[src/rtl/mips_cpu_hilo_seq_unit.sv]
// Multi-cycle HI/LO unit: shift-add multiplier, restoring divider and MFHI/MFLO read port with stall.
// Optional divide-by-zero flag behaviour selected by MIPS_HILO_DIV_ZERO_FLAG_EN.
module mips_cpu_hilo_seq_unit #(
    parameter int WIDTH = 32
) (
    input  logic             clk,
    input  logic             reset,
    input  logic             start,
    input  logic [2:0]       op,
    input  logic [WIDTH-1:0] a,
    input  logic [WIDTH-1:0] b,
    output logic             ready,
    output logic             busy,
    input  logic             rd_en,
    input  logic             rd_sel,
    output logic [WIDTH-1:0] rd_data,
    output logic             stall,
    output logic [WIDTH-1:0] hi,
    output logic [WIDTH-1:0] lo,
    output logic             div_zero
);

    localparam int            CW        = (WIDTH > 1) ? $clog2(WIDTH) : 1;
    localparam logic [CW-1:0] LAST_STEP = CW'(WIDTH - 1);

    typedef enum logic [1:0] {IDLE, RUN, FIX} state_t;

    state_t           state_q, state_d;
    logic [CW-1:0]    count_q;
    logic [WIDTH-1:0] rem_q, quo_q, opb_q;
    logic             mul_q, neg_q, neg_r_q, zdiv_q;

    logic             accept, is_muldiv, is_mult, a_neg, b_neg, b_zero, skip_run;
    logic [WIDTH-1:0] a_mag, b_mag;
    logic [WIDTH:0]   mul_sum, div_shift;
    logic             div_ge;
    logic [2*WIDTH-1:0] prod;

    assign is_muldiv = ~op[2];
    assign is_mult   = op[0];
    assign a_neg     = op[1] & a[WIDTH-1];
    assign b_neg     = op[1] & b[WIDTH-1];
    assign a_mag     = a_neg ? -a : a;
    assign b_mag     = b_neg ? -b : b;
    assign b_zero    = (b == '0);

    assign busy    = (state_q != IDLE);
    assign ready   = ~busy;
    assign accept  = start & ~busy;
    assign stall   = rd_en & busy;
    assign rd_data = rd_sel ? hi : lo;

`ifdef MIPS_HILO_DIV_ZERO_FLAG_EN
    assign skip_run = ~is_mult & b_zero;
`else
    assign skip_run = 1'b0;
`endif

    // Multiply step: conditional add of the multiplicand, then shift {rem,quo} right.
    assign mul_sum   = {1'b0, rem_q} + (quo_q[0] ? {1'b0, opb_q} : '0);
    // Divide step: shift the next dividend bit into the partial remainder.
    assign div_shift = {rem_q, quo_q[WIDTH-1]};
    assign div_ge    = (div_shift >= {1'b0, opb_q});
    assign prod      = {rem_q, quo_q};

    // NOTE: default assignments first so every path drives state_d and no latch is inferred.
    always_comb begin
        state_d = state_q;
        case (state_q)
            IDLE:    if (accept && is_muldiv) state_d = skip_run ? FIX : RUN;
            RUN:     if (count_q == LAST_STEP) state_d = FIX;
            FIX:     state_d = IDLE;
            default: state_d = IDLE;
        endcase
    end

    // NOTE: sequential state uses non-blocking assignments so all registers update together.
    always_ff @(posedge clk) begin
        if (reset) state_q <= IDLE;
        else       state_q <= state_d;
    end

    always_ff @(posedge clk) begin
        if (reset) begin
            hi      <= '0;
            lo      <= '0;
            rem_q   <= '0;
            quo_q   <= '0;
            opb_q   <= '0;
            count_q <= '0;
            mul_q   <= 1'b0;
            neg_q   <= 1'b0;
            neg_r_q <= 1'b0;
            zdiv_q  <= 1'b0;
        end else begin
            case (state_q)
                IDLE: begin
                    count_q <= '0;
                    if (accept) begin
                        case (op)
                            3'b000, 3'b001, 3'b010, 3'b011: begin
                                rem_q   <= '0;
                                quo_q   <= is_mult ? b_mag : a_mag;
                                opb_q   <= is_mult ? a_mag : b_mag;
                                mul_q   <= is_mult;
                                neg_q   <= a_neg ^ b_neg;
                                neg_r_q <= a_neg;
                                zdiv_q  <= ~is_mult & b_zero;
                            end
                            3'b100:  hi <= a;
                            3'b101:  lo <= a;
                            default: ;
                        endcase
                    end
                end
                RUN: begin
                    count_q <= count_q + 1'b1;
                    if (mul_q) begin
                        rem_q <= mul_sum[WIDTH:1];
                        quo_q <= {mul_sum[0], quo_q[WIDTH-1:1]};
                    end else if (div_ge) begin
                        rem_q <= div_shift[WIDTH-1:0] - opb_q;
                        quo_q <= {quo_q[WIDTH-2:0], 1'b1};
                    end else begin
                        rem_q <= div_shift[WIDTH-1:0];
                        quo_q <= {quo_q[WIDTH-2:0], 1'b0};
                    end
                end
                FIX: begin
`ifdef MIPS_HILO_DIV_ZERO_FLAG_EN
                    if (!zdiv_q) begin
`else
                    begin
`endif
                        if (mul_q) begin
                            {hi, lo} <= neg_q ? -prod : prod;
                        end else begin
                            // A zero divisor leaves an all-ones quotient regardless of signs.
                            lo <= (neg_q && !zdiv_q) ? -quo_q : quo_q;
                            hi <= neg_r_q ? -rem_q : rem_q;
                        end
                    end
                end
                default: ;
            endcase
        end
    end

`ifdef MIPS_HILO_DIV_ZERO_FLAG_EN
    logic dz_q;

    always_ff @(posedge clk) begin
        if (reset)       dz_q <= 1'b0;
        else if (accept) dz_q <= is_muldiv & skip_run;
    end

    assign div_zero = dz_q;
`else
    assign div_zero = 1'b0;
`endif

endmodule

[config.mk]
export PLATFORM = asap7
export DESIGN_NAME = mips_cpu_hilo_seq_unit
export DESIGN_NICKNAME = d
export VERILOG_FILES = /design/src/rtl/mips_cpu_hilo_seq_unit.sv
export SDC_FILE = /design/constraint.sdc
export NUM_CORES = 1
export LEC_CHECK = 0
export BUFFER_PORTS_ARGS = -buffer_cell BUFx2_ASAP7_75t_R
export CORE_MARGIN = 3
export CORE_UTILIZATION = 40
export CORNER = TC
export DETAILED_ROUTE_END_ITERATION = 12
export GPL_TIMING_DRIVEN = 0
export PLACE_DENSITY = 0.56
export SYNTH_ARGS = -nofsm -noshare
export SYNTH_HDL_FRONTEND = slang
export SYNTH_SLANG_ARGS = --single-unit
[constraint.sdc]
# times in ps, capacitances in fF
create_clock -name clk -period 730 [get_ports clk]
set_input_delay 36.5 -clock clk [delete_from_list [all_inputs] [get_ports clk]]
set_output_delay 36.5 -clock clk [all_outputs]
set_load 5 [all_outputs]
# Yosys cells after proc, flatten, opt, wreduce, memory -nomap -nowiden

Cells that the tools add are included.
Widths: inputs -> output; s select.

Output and inout bits: 100
Input port bits: 72
Bits in registers: 171
Logic and storage cells: 89

Multiplexer cells: 31
Add/subtract/negate cells: 8
Magnitude comparators: 1
Reduce and logical (&&, ||, !) cells: 15
Bitwise gates (word level): 9
Equality and inequality tests: 14

Operators with widths:

| kind                | number |
|---|---|
| $mux 32             | 21 |
| $pmux 32 s2         | 4 |
| $neg 32->32         | 4 |
| $mux 64             | 1 |
| $neg 64->64         | 1 |
| $add 32x32->33      | 1 |
| $ge 33x32->1        | 1 |
| $logic_not 32->1    | 1 |
| $sub 32x32->32      | 1 |
| $reduce_and 3->1    | 4 |
| $pmux 5 s2          | 1 |
| $ne 2x2->1 const B  | 4 |
| $eq 3x2->1 const B  | 2 |
| $eq 3x3->1 const B  | 2 |
| $reduce_bool 2->1   | 3 |
| $add 5x1->5 const B | 1 |
| $and 1x1->1         | 5 |
| $eq 5x5->1 const B  | 1 |
| $mux 2              | 2 |
| $ne 2x1->1 const B  | 2 |
| $pmux 2 s2          | 1 |
| $reduce_or 4->1     | 1 |
| $eq 3x1->1 const B  | 1 |
| $logic_not 3->1     | 1 |
| 9 further kinds     | 12 |

# Logic depth before layout (Yosys ltp)

Gate-level depths: netlist of the first run.

Depth after elaboration: 6
Depth in mapped cells: 15
Depth with buffers taken out: 12

# Worst setup path before layout of the first run

No wires, ideal clock.

Path kind: register to register
Start: register quo_q[0]
End: register rem_q[29]
Period minus slack after synthesis: 560.3 ps
Arrival: 540.5 ps
Stages on the path, launching flop included: 16
Slack: 169.7 ps
Setup time: 19.8 ps
Path buffers: 4
Required time: 710.2 ps
Cell sequence: DFFHQNx1 -> BUFx2 -> BUFx2 -> BUFx2 -> BUFx2 -> OR2x2 -> FAx1 -> OA21x2 -> AO32x1 -> OA211x2 -> OA21x2 -> AO21x1 -> AO21x1 -> XOR2x2 -> AO32x1 -> AO31x2

Word-level cells in the longest chain between the ends: 4

Ends and longest elaborated chain:

| what                   | RTL line | source |
|---|---|---|
| start, declared        | 30       | `logic [WIDTH-1:0] rem_q, quo_q, opb_q;` |
| start signal, assigned | 103      | `quo_q <= is_mult ? b_mag : a_mag;` |
| start signal, assigned | 120      | `quo_q <= {mul_sum[0], quo_q[WIDTH-1:1]};` |
| start signal, assigned | 123      | `quo_q <= {quo_q[WIDTH-2:0], 1'b1};` |
| $mux 32                | 60       | `assign mul_sum = {1'b0, rem_q} + (quo_q[0] ? {1'b0, opb_q} : '0);` |
| $add 32x32->33         | 60       |  |
| $mux 32                | 118      | `if (mul_q) begin` |
| $pmux 32 s2            | 96       | `case (state_q)` |
| end signal, assigned   | 119      | `rem_q <= mul_sum[WIDTH:1];` |
| end signal, assigned   | 122      | `rem_q <= div_shift[WIDTH-1:0] - opb_q;` |
| end signal, assigned   | 125      | `rem_q <= div_shift[WIDTH-1:0];` |
| end, declared          | 30       |  |

Every way passes these cells.
A chain may end at the register's enable or synchronous reset.

# Worst setup path after layout of the first run

Same ends and word-level chain as after synthesis.

==> metrics.csv, run 1 <==
metric;value;unit
crit_top_cell;BUFx2;
rsz0062_at_grt;no;
synth-adder-area-share;0.01189;
synth_xor_area_frac;0.1499;
setup_viol;0;
dp_slack;49.71;ps
avgSynthCellArea;0.1161;um^2
drtIter0Drc;670;
wl_m4;1.408;mm
die_w;32.32;um
ys_ff_latch;171;
clockBufferDepth;2;
hp-start;b[30];
cts_resized;0;
core_area;681.6;um^2
area_growth_syn_to_layout;10.03;%
cts_setup_buffers;0;
wl_m2;3.968;mm
diodes;0;
synth_comb_area_leader;compound AO/OA/AOI/OAI gates;
hpwl;8.658;mm
hold_viol_final;0;
drc;0;
worstPathRequired;800;ps
drive_gt1_frac;0.4932;
synth-compound-area-share;0.3205;
cap_viol_max_count;0;
seq_area_frac_synth;0.1799;
timing.hold.worst.class;input pin to flip-flop;
min_to;zdiv_q;
cp-startpoint;quo_q[0];
rrSetupSlack;43;ps
crit_family;compound AO/OA/AOI/OAI gates;
ctsHoldBuffers;0;
criticalPathCategory;flip-flop to flip-flop;
fin_ws;43.29;ps
via_count;25240;
io-pin-count;172;
nets;2648;
synth-async-reset-ratio;0;
layout_min_cycle_time;686.7;ps
cts_tree;done;
slowest_delay;65;ps
synth-main-ff-cell;DFFHQNx1;
clkSinkCount;171;
clk_latency;87;ps
h-tree-depth;4;
max_clock_freq;1.456;GHz
slowest_stage;DFFHQNx1;
grt_pass1_wl;14.42;mm
arrival;757;ps
start_kind;flip-flop;
die_height;32.32;um
ant_nets;0;
ir_drop;5.527;mV
yosysTopAreaCellShare;0.1799;
postSynthCellCount;2388;
worstReg2RegEnd;rem_q[29];
worst_pin_slew;103.8;ps
yosysTopAreaCell;DFFHQNx1;
cp-end-kind;flip-flop;
cts_made_buffers;17;
clk_pin_slew;16;ps
synthTopCellsByArea;DFFHQNx1, XNOR2x2, OA211x2, AO21x1, AND2x2;
reg2reg_depth;15;
grt.overflow.total;0;
hold_depth;4;
rr_startpoint;quo_q[0];
cp_cell_sequence;BUFx2 -> BUFx2 -> BUFx2 -> BUFx2 -> OR2x2 -> FAx1 -> OA21x2 -> AO32x1 -> OA211x2 -> OA21x2 -> AO21x1 -> AO21x1 -> XOR2x2 -> AO32x1 -> AO31x2;
slew_violations;0;
drt_first_pass_iters;5;
status;complete, no violations;
ys_warn_count;1;
clockRootBuffer;BUFx8;
fin_crit_sh;0.9407;
grt_usage;0.1158;
gp_congestion;0.6773;
rows;96;
io_buffers;167;
wl_per_cell;3.719;um
synth_simple_gate_area_frac;0.2582;
path_buf_inv;4;
wl_m3;4.723;mm
wl;10.52;mm
start_util;0.4066;
powerDensity;8951;nW/um^2
grt_max_degree;19;
synth_cell_types;41;
syn_nets;2462;
first_global_vias;21200;
relSlewSlack;0.6755;
die_area;1045;um^2
syn_area;277.2;um^2
leakage;0.2958;uW
finalClockSkew;8.234;ps
critPathMaxFanout;10;
tns;0;ps
drt-vias-per-instance;8.924;
[sequential cells by signal, indices dropped and copies added, names as in the netlist]
signal   count
zdiv_q       1
rem_q       32
count_q      5
quo_q       32
neg_r_q      1
opb_q       32
neg_q        1
mul_q        1
lo          32
state_q      2
hi          32
[layout make-up]
class                   count  area [um^2]
plain buffers             198        14.45
clock buffers              19        5.949
clock inverters            13        2.639
fillers                  3751        376.7
inverters                 173        7.567
multi-input cells        1845        205.2
flip-flops and latches    171        49.86
well taps                 241        7.028
tie cells                   1      0.04374
repair buffers            167        12.17
[stage by stage]
step	instances	area [um^2]	util	total power, uW	hold WS, ps
6_report	2828	304.9	0.4474	2729	6.684
5_1_grt	2828	304.9	0.4474	2787	4.157
4_1_cts	2828	304.9	0.4474	2695	1.873
3_5_place_dp	2796	296.4	0.4348	2360	65.19
3_3_place_gp	2796	296.4	0.4348	2356	65.60
2_1_floorplan	2388	277.2	-	2054	61.13
[power by group]
group	switching, uW	internal (uW)
clock	151	189
combinational	999	1020
sequential	30.8	339
total	1180	1550
[cell usage in the layout, fill, tap and decap left out, types with 15 or more instances in the layout]
master	synthesis	final
NAND2x1	187	187
OA21x2	141	141
AOI211x1	56	56
AND2x2	187	187
OA211x2	172	172
INVx1	173	173
BUFx16f	0	16
AND4x1	44	44
XOR2x2	45	45
XNOR2x2	214	214
OAI21x1	37	37
AND5x1	15	15
BUFx2	197	364
AND3x1	81	81
AO21x1	210	210
OR3x1	105	105
MAJx2	22	22
AO221x1	25	25
AOI21x1	23	23
OR2x2	62	62
DFFHQNx1	171	171
NOR2x1	86	86
AO32x1	43	43
AO22x1	16	16
[cell families after synthesis]
logic type	count (synthesis)
DFF	171
buffers and inverters	371
other	1
AOI/OAI and AO/OA	767
xor gates and xnor gates	259
adders and majority gates	24
and+or+nand+nor	795
[synth_stat cells (2+ instances only)]
| cell | n |
|---|---|
| OR2x2 | 62 |
| AND3x1 | 81 |
| OR5x1 | 9 |
| AND4x1 | 44 |
| OA222x2 | 3 |
| OA211x2 | 172 |
| AO211x2 | 4 |
| AND2x2 | 187 |
| INVx1 | 173 |
| NAND3x1 | 4 |
| XOR2x2 | 45 |
| OA31x2 | 3 |
| OAI21x1 | 37 |
| AO21x1 | 210 |
| NOR2x1 | 86 |
| OR4x1 | 12 |
| AO32x1 | 43 |
| NAND2x1 | 187 |
| AND5x1 | 15 |
| AO22x1 | 16 |
| OA21x2 | 141 |
| BUFx2 | 197 |
| NOR3x1 | 3 |
| AO31x2 | 9 |
| FAx1 | 2 |
| OA221x2 | 2 |
| AOI21x1 | 23 |
| XNOR2x2 | 214 |
| AO221x1 | 25 |
| OAI22x1 | 5 |
| AOI221x1 | 2 |
| OR3x1 | 105 |
| OA22x2 | 4 |
| MAJx2 | 22 |
| AO222x2 | 10 |
| AOI211x1 | 56 |
| DFFHQNx1 | 171 |
[how the worst max path moves through the flow]
stage	cells past startpoint	endpoint
finish	15	rem_q[29]
global route	15	rem_q[29]
CTS	15	rem_q[29]
detailed placement	15	rem_q[29]
global placement	15	rem_q[29]
floorplan	15	rem_q[29]
[per-layer routing]
| metal | part of all wire | track usage |
|---|---|---|
| M2 | 0.38 | 0.2705 |
| M3 | 0.45 | 0.2195 |
| M4 | 0.13 | 0.04086 |
| M5 | 0.039 | 0.03336 |
| M6 | 0 | 0 |
| M7 | 0 | 0 |
[worst min-delay path, stage by stage]
cell and delay, ps:
BUFx2 19, OR5x1 23, OA21x2 18, NOR2x1 8
Power figures use the tool's default switching activity.
==> inputs of run 2 (changes only) <==
--- a/config.mk
+++ b/config.mk
@@ -5,10 +5,12 @@
 export SDC_FILE = /design/constraint.sdc
 export NUM_CORES = 1
 export LEC_CHECK = 0
+export ABC_AREA = 1
 export BUFFER_PORTS_ARGS = -buffer_cell BUFx2_ASAP7_75t_R
 export CORE_MARGIN = 3
 export CORE_UTILIZATION = 40
 export CORNER = TC
+export CTS_CLUSTER_DIAMETER = 8
 export DETAILED_ROUTE_END_ITERATION = 12
 export GPL_TIMING_DRIVEN = 0
 export PLACE_DENSITY = 0.56
==> run 2 against run 1 <==
  * Die area up 11%
  * Synthesized area up 14%
  * Combinational power about the same
  * Critical path type unchanged
==> metrics.csv, run 2 <==
metric;value;unit
criticalPathCategory;flip-flop to flip-flop;
placed_area;334.9;um^2
start_kind;flip-flop;
layout_min_cycle_time;455.6;ps
path_buf_inv;2;
drt-vias-per-instance;8.197;
die_area;1161;um^2
ys_ff_latch;171;
io_buffers;168;
postSynthCellCount;2978;
cp-end-kind;flip-flop;
first_global_vias;24380;
seq_area;49.86;um^2
power.total;2698;uW
ir_drop;4.921;mV
synth-main-ff-cell;DFFHQNx1;
crit_family;simple AND/OR/NAND/NOR gates;
yosysTopAreaCell;DFFHQNx1;
grt.overflow.total;0;
h-tree-depth;4;
die_w;34.07;um
gp_congestion;0.6812;
ctsHoldBuffers;5;
fin_crit_sh;0.6242;
setup_viol;0;
wl_m4;1.383;mm
rrSetupSlack;274;ps
seq_area_frac_synth;0.1582;
crit_top_cell;AOI21x1;
hpwl;10.33;mm
rsz0062_at_grt;no;
final_common_cell;INVx1;
drc;0;
fillers;4295;
relSlewSlack;0.6437;
drt_first_pass_iters;6;
area_growth_syn_to_layout;8.934;%
cts_setup_buffers;0;
io-pin-count;172;
start_util;0.4043;
nets;3244;
die_height;34.07;um
cts_tree;done;
max_clock_freq;2.195;GHz
powerDensity;7860;nW/um^2
slowest_stage;DFFHQNx1;
synth.most_common_cell;INVx1;
layout_common_cells;INVx1, NOR2x1, AO21x1;
arrival;531;ps
avgSynthCellArea;0.1058;um^2
grt_usage;0.1209;
yosysTopAreaCellShare;0.1582;
worst_pin_slew;114.0;ps
clk_latency;92;ps
via_count;28210;
final_area;343.3;um^2
holdWs;2.469;ps
ant_nets;0;
synthTopCellsByArea;DFFHQNx1, AOI21x1, NOR2x1, AO21x1, OAI21x1;
rows;103;
clk_pin_slew;17;ps
grt_max_degree;19;
status;complete, no violations;
slowest_delay;92;ps
clkSinkCount;171;
wl;12.08;mm
syn_nets;3052;
topRoutingLayerUsed;M6;
clockBufferDepth;2;
finalClockSkew;14.24;ps
synth_commonest_cells;INVx1, NOR2x1, AO21x1, NAND2x1, AOI21x1;
wl_m2;4.197;mm
synth-async-reset-ratio;0;
syn_area;315.1;um^2
synth_cell_types;48;
cap_viol_max_count;0;
tns;0;ps
wl_per_cell;3.511;um
diodes;0;
multiInputGateArea;232.2;um^2
hold_viol_final;0;
timing.hold.worst.class;input pin to flip-flop;
cts_resized;0;
drtIter0Drc;400;
core_area;779.4;um^2
ys_warn_count;1;
drive_gt1_frac;0.2538;
cp_cell_sequence;INVx1 -> AO21x1 -> NAND2x1 -> NOR2x1 -> NAND2x1 -> NOR2x1 -> AND2x2 -> INVx2 -> AOI21x1 -> OAI21x1 -> AOI21x1 -> AOI21x1 -> OAI21x1;
grt_pass1_wl;16.57;mm
critPathMaxFanout;7;
wl_m3;5.650;mm
slew_violations;0;
leakage;0.3220;uW
cts_made_buffers;17;
worstPathRequired;805;ps
clockRootBuffer;BUFx8;
## run 2: worst paths after layout
check,from,end,depth (start not counted)
worst min register to register,count_q[4],state_q[1],2
worst max-delay path,rem_q[17],rem_q[27],13
worst min-delay path,a[30],hi[30],4
worst max register to register,rem_q[17],rem_q[27],13
## run 2: logic make-up after synthesis
| logic type | share of synthesized area |
|---|---|
| AOI/OAI and AO/OA | 0.3624 |
| xor gates and xnor gates | 0.06560 |
| adders and majority gates | 0.001712 |
| buffers and inverters | 0.1047 |
| DFF | 0.1582 |
| other | 0.0001388 |
| and+or+nand+nor | 0.3071 |
## run 2: cell type report
cell class	count	area share
flip-flops and latches	171	0.1452
clock inverters	13	0.006031
plain buffers	156	0.03979
inverters	438	0.05636
repair buffers	173	0.03674
well taps	258	0.02191
multi-input cells	2212	0.6765
clock buffers	19	0.01733
tie cells	1	0.0001274
## run 2: layer usage
layer,up-vias,GRT usage
M1,10160,-
M7,-,0
M4,350,0.04079
M3,2136,0.2419
M6,0,0
M5,6,0.04976
M2,15560,0.2561
## run 2: worst register-to-register path: stages, from the launching register on
cell	delay, ps
DFFHQNx1	92
INVx1	61
AO21x1	40
NAND2x1	35
NOR2x1	36
NAND2x1	33
NOR2x1	28
AND2x2	30
INVx2	9
AOI21x1	10
OAI21x1	16
AOI21x1	19
AOI21x1	22
OAI21x1	12
## run 2: power breakdown
part	internal, uW	total [uW]	switching [uW]	leakage (uW)
combinational	776	2010	1230	0.272
clock	189	337	149	0.0117
sequential	323	353	30.6	0.0379
## run 2: through the flow
stage / instances / utilization / setup WS [ps]
after floorplan: 2978 / - / 350.3
after global placement: 3404 / 0.4297 / 288.6
after detailed placement: 3404 / 0.4297 / 286.2
after CTS: 3441 / 0.4405 / 281.4
after global routing: 3441 / 0.4405 / 261.2
final: 3441 / 0.4405 / 274.4
==> inputs of run 3 (changes only) <==
--- a/config.mk
+++ b/config.mk
@@ -5,7 +5,7 @@
 export SDC_FILE = /design/constraint.sdc
 export NUM_CORES = 1
 export LEC_CHECK = 0
-export ABC_AREA = 1
+export ABC_AREA = 0
 export BUFFER_PORTS_ARGS = -buffer_cell BUFx2_ASAP7_75t_R
 export CORE_MARGIN = 3
 export CORE_UTILIZATION = 40
@@ -13,7 +13,7 @@
 export CTS_CLUSTER_DIAMETER = 8
 export DETAILED_ROUTE_END_ITERATION = 12
 export GPL_TIMING_DRIVEN = 0
-export PLACE_DENSITY = 0.56
+export PLACE_DENSITY = 0.58
 export SYNTH_ARGS = -nofsm -noshare
 export SYNTH_HDL_FRONTEND = slang
 export SYNTH_SLANG_ARGS = --single-unit
==> constraint.sdc (replaced) <==
# times in ps, capacitances in fF
create_clock -name clk -period 360 [get_ports clk]
set_input_delay 18 -clock clk [delete_from_list [all_inputs] [get_ports clk]]
set_output_delay 18 -clock clk [all_outputs]
set_load 5 [all_outputs]
==> run 3 against run 2 <==
  * The flow now finishes with violations (setup timing)
  * Largest cell class unchanged
  * Sequential power is 110% higher
  * Routed wire length is 9.7% lower
  * Hold slack worse by 0.66 ps
  * Design area is 2.4% lower
  * Clock power is 110% higher
  * Clock-buffer cell count is 1 higher
  * Via count is 6.4% lower
  * Highest routed layer unchanged
  * First-iteration DRC count is 79% higher
  * Worst setup slack worse by 420 ps
  * Power is 140% higher
==> metrics.csv, run 3 (synthesis gave the netlist of run 1 again) <==
metric;value;unit
status;finished with violations;
violations;setup timing;
ir_drop;11.89;mV
core_area;681.6;um^2
cp_cell_sequence;BUFx6f -> BUFx12f -> BUFx12f -> BUFx12f -> OR2x2 -> FAx1 -> OA21x2 -> AO32x1 -> OA211x2 -> OA21x2 -> AO31x2 -> AO21x1 -> AND5x1 -> OA22x2 -> AO32x1;
hpwl;8.591;mm
leakage;0.3532;uW
h-tree-depth;4;
timing.hold.worst.class;input pin to flip-flop;
arrival;576;ps
layout_common_cells;BUFx2, XNOR2x2, AO21x1;
crit_family;compound AO/OA/AOI/OAI gates;
drive_gt1_frac;0.5486;
rows;96;
max_clock_freq;1.966;GHz
drc;0;
fin_crit_sh;1.413;
drt-vias-per-instance;8.683;
setup_viol;87;
final_area;335.0;um^2
start_kind;flip-flop;
diodes;0;
grt_pass1_wl;14.97;mm
wl;10.91;mm
die_w;32.32;um
finalClockSkew;13.66;ps
die_area;1045;um^2
drtIter0Drc;714;
seq_area;49.88;um^2
io_buffers;167;
nets;2861;
slew_violations;0;
grt.overflow.total;0;
cap_viol_max_count;0;
hold_viol_final;0;
criticalPathCategory;flip-flop to flip-flop;
placed_area;299.4;um^2
path_buf_inv;4;
dpl.cell_count;2796;
crit_top_cell;BUFx12f;
start_util;0.4066;
layout_min_cycle_time;508.6;ps
clkSinkCount;171;
via_count;26410;
fin_ws;-148.6;ps
drt_first_pass_iters;6;
ant_nets;0;
clockBufferDepth;2;
area_growth_syn_to_layout;20.89;%
slowest_stage;DFFHQNx1;
grt_usage;0.1195;
multiInputGateArea;209.0;um^2
fin_cells;3041;
critPathMaxFanout;5;
power.total;6472;uW
powerDensity;19320;nW/um^2
slowest_delay;57;ps
cts_tree;done;
io-pin-count;172;
clk_latency;90;ps
fillers;3670;
wl_per_cell;3.588;um
clk_pin_slew;15;ps
clockRootBuffer;BUFx8;
relSlewSlack;0.6931;
final_common_cell;BUFx2;
gp_congestion;0.6652;
rsz0062_at_grt;yes;
die_height;32.32;um
tns;-6627;ps
cp-end-kind;flip-flop;
fin_util;0.4915;
grt_max_degree;19;
worst_pin_slew;98.20;ps
worstPathRequired;427;ps
first_global_vias;22450;
cts_made_buffers;17;
[run 3: layout make-up]
type | instances | share of cell area
Buffer | 196 | 0.05531
Clock buffer | 20 | 0.01836
Clock inverter | 12 | 0.008790
Inverter | 173 | 0.02372
Multi-Input combinational cell | 1847 | 0.6237
Sequential cell | 171 | 0.1489
Tap cell | 241 | 0.02097
Tie cell | 1 | 0.0001305
Timing Repair Buffer | 380 | 0.1001
[run 3: through the flow]
stage	setup WS (ps)	hold WS (ps)
2_1_floorplan	-119.7	45.52
4_1_cts	-132.2	0.4489
3_5_place_dp	-195.0	64.12
6_report	-148.6	1.806
3_3_place_gp	-194.0	63.82
5_1_grt	-153.5	1.798
[run 3: routing by layer]
layer	share of wire	global-route usage	wire (um)	vias up
M6	0.00064	0	7	0
M7	0	0	0	-
M3	0.45	0.2310	4963	2322
M4	0.15	0.04742	1620	267
M1	-	-	-	9223
M2	0.36	0.2695	3895	14580
M5	0.039	0.03408	424	10
[run 3: timing repair]
item                                    4_1_cts  5_1_grt
gates cloned                                  5        1
setup buffers                               123       29
hold endpoints to repair                     75        4
endpoints found under the setup margin       80       86
pin swaps                                   105       78
gates resized for setup                     180       28
hold buffers                                 60        3
[run 3: tightest hold or removal path: stages]
cell and delay [ps]:
BUFx2 19, XNOR2x2 25, OA211x2 28, AOI211x1 12
[run 3: where the power goes]
| part | switching, uW | leakage [uW] | internal [uW] | total (uW) |
|---|---|---|---|---|
| clock | 306 | 0.0119 | 395 | 702 |
| sequential | 64.8 | 0.0380 | 687 | 752 |
| combinational | 2260 | 0.303 | 2760 | 5020 |
| total | 2630 | 0.353 | 3840 | 6470 |
[run 3: worst paths after layout]
kind / startpoint / end / slack (ps) / cells after the start
max: quo_q[0] / rem_q[31] / -149 / 15
min: b[11] / opb_q[11] / 2 / 4
max reg2reg: quo_q[0] / rem_q[31] / -149 / 15
min reg2reg: count_q[4] / state_q[1] / 64 / 2
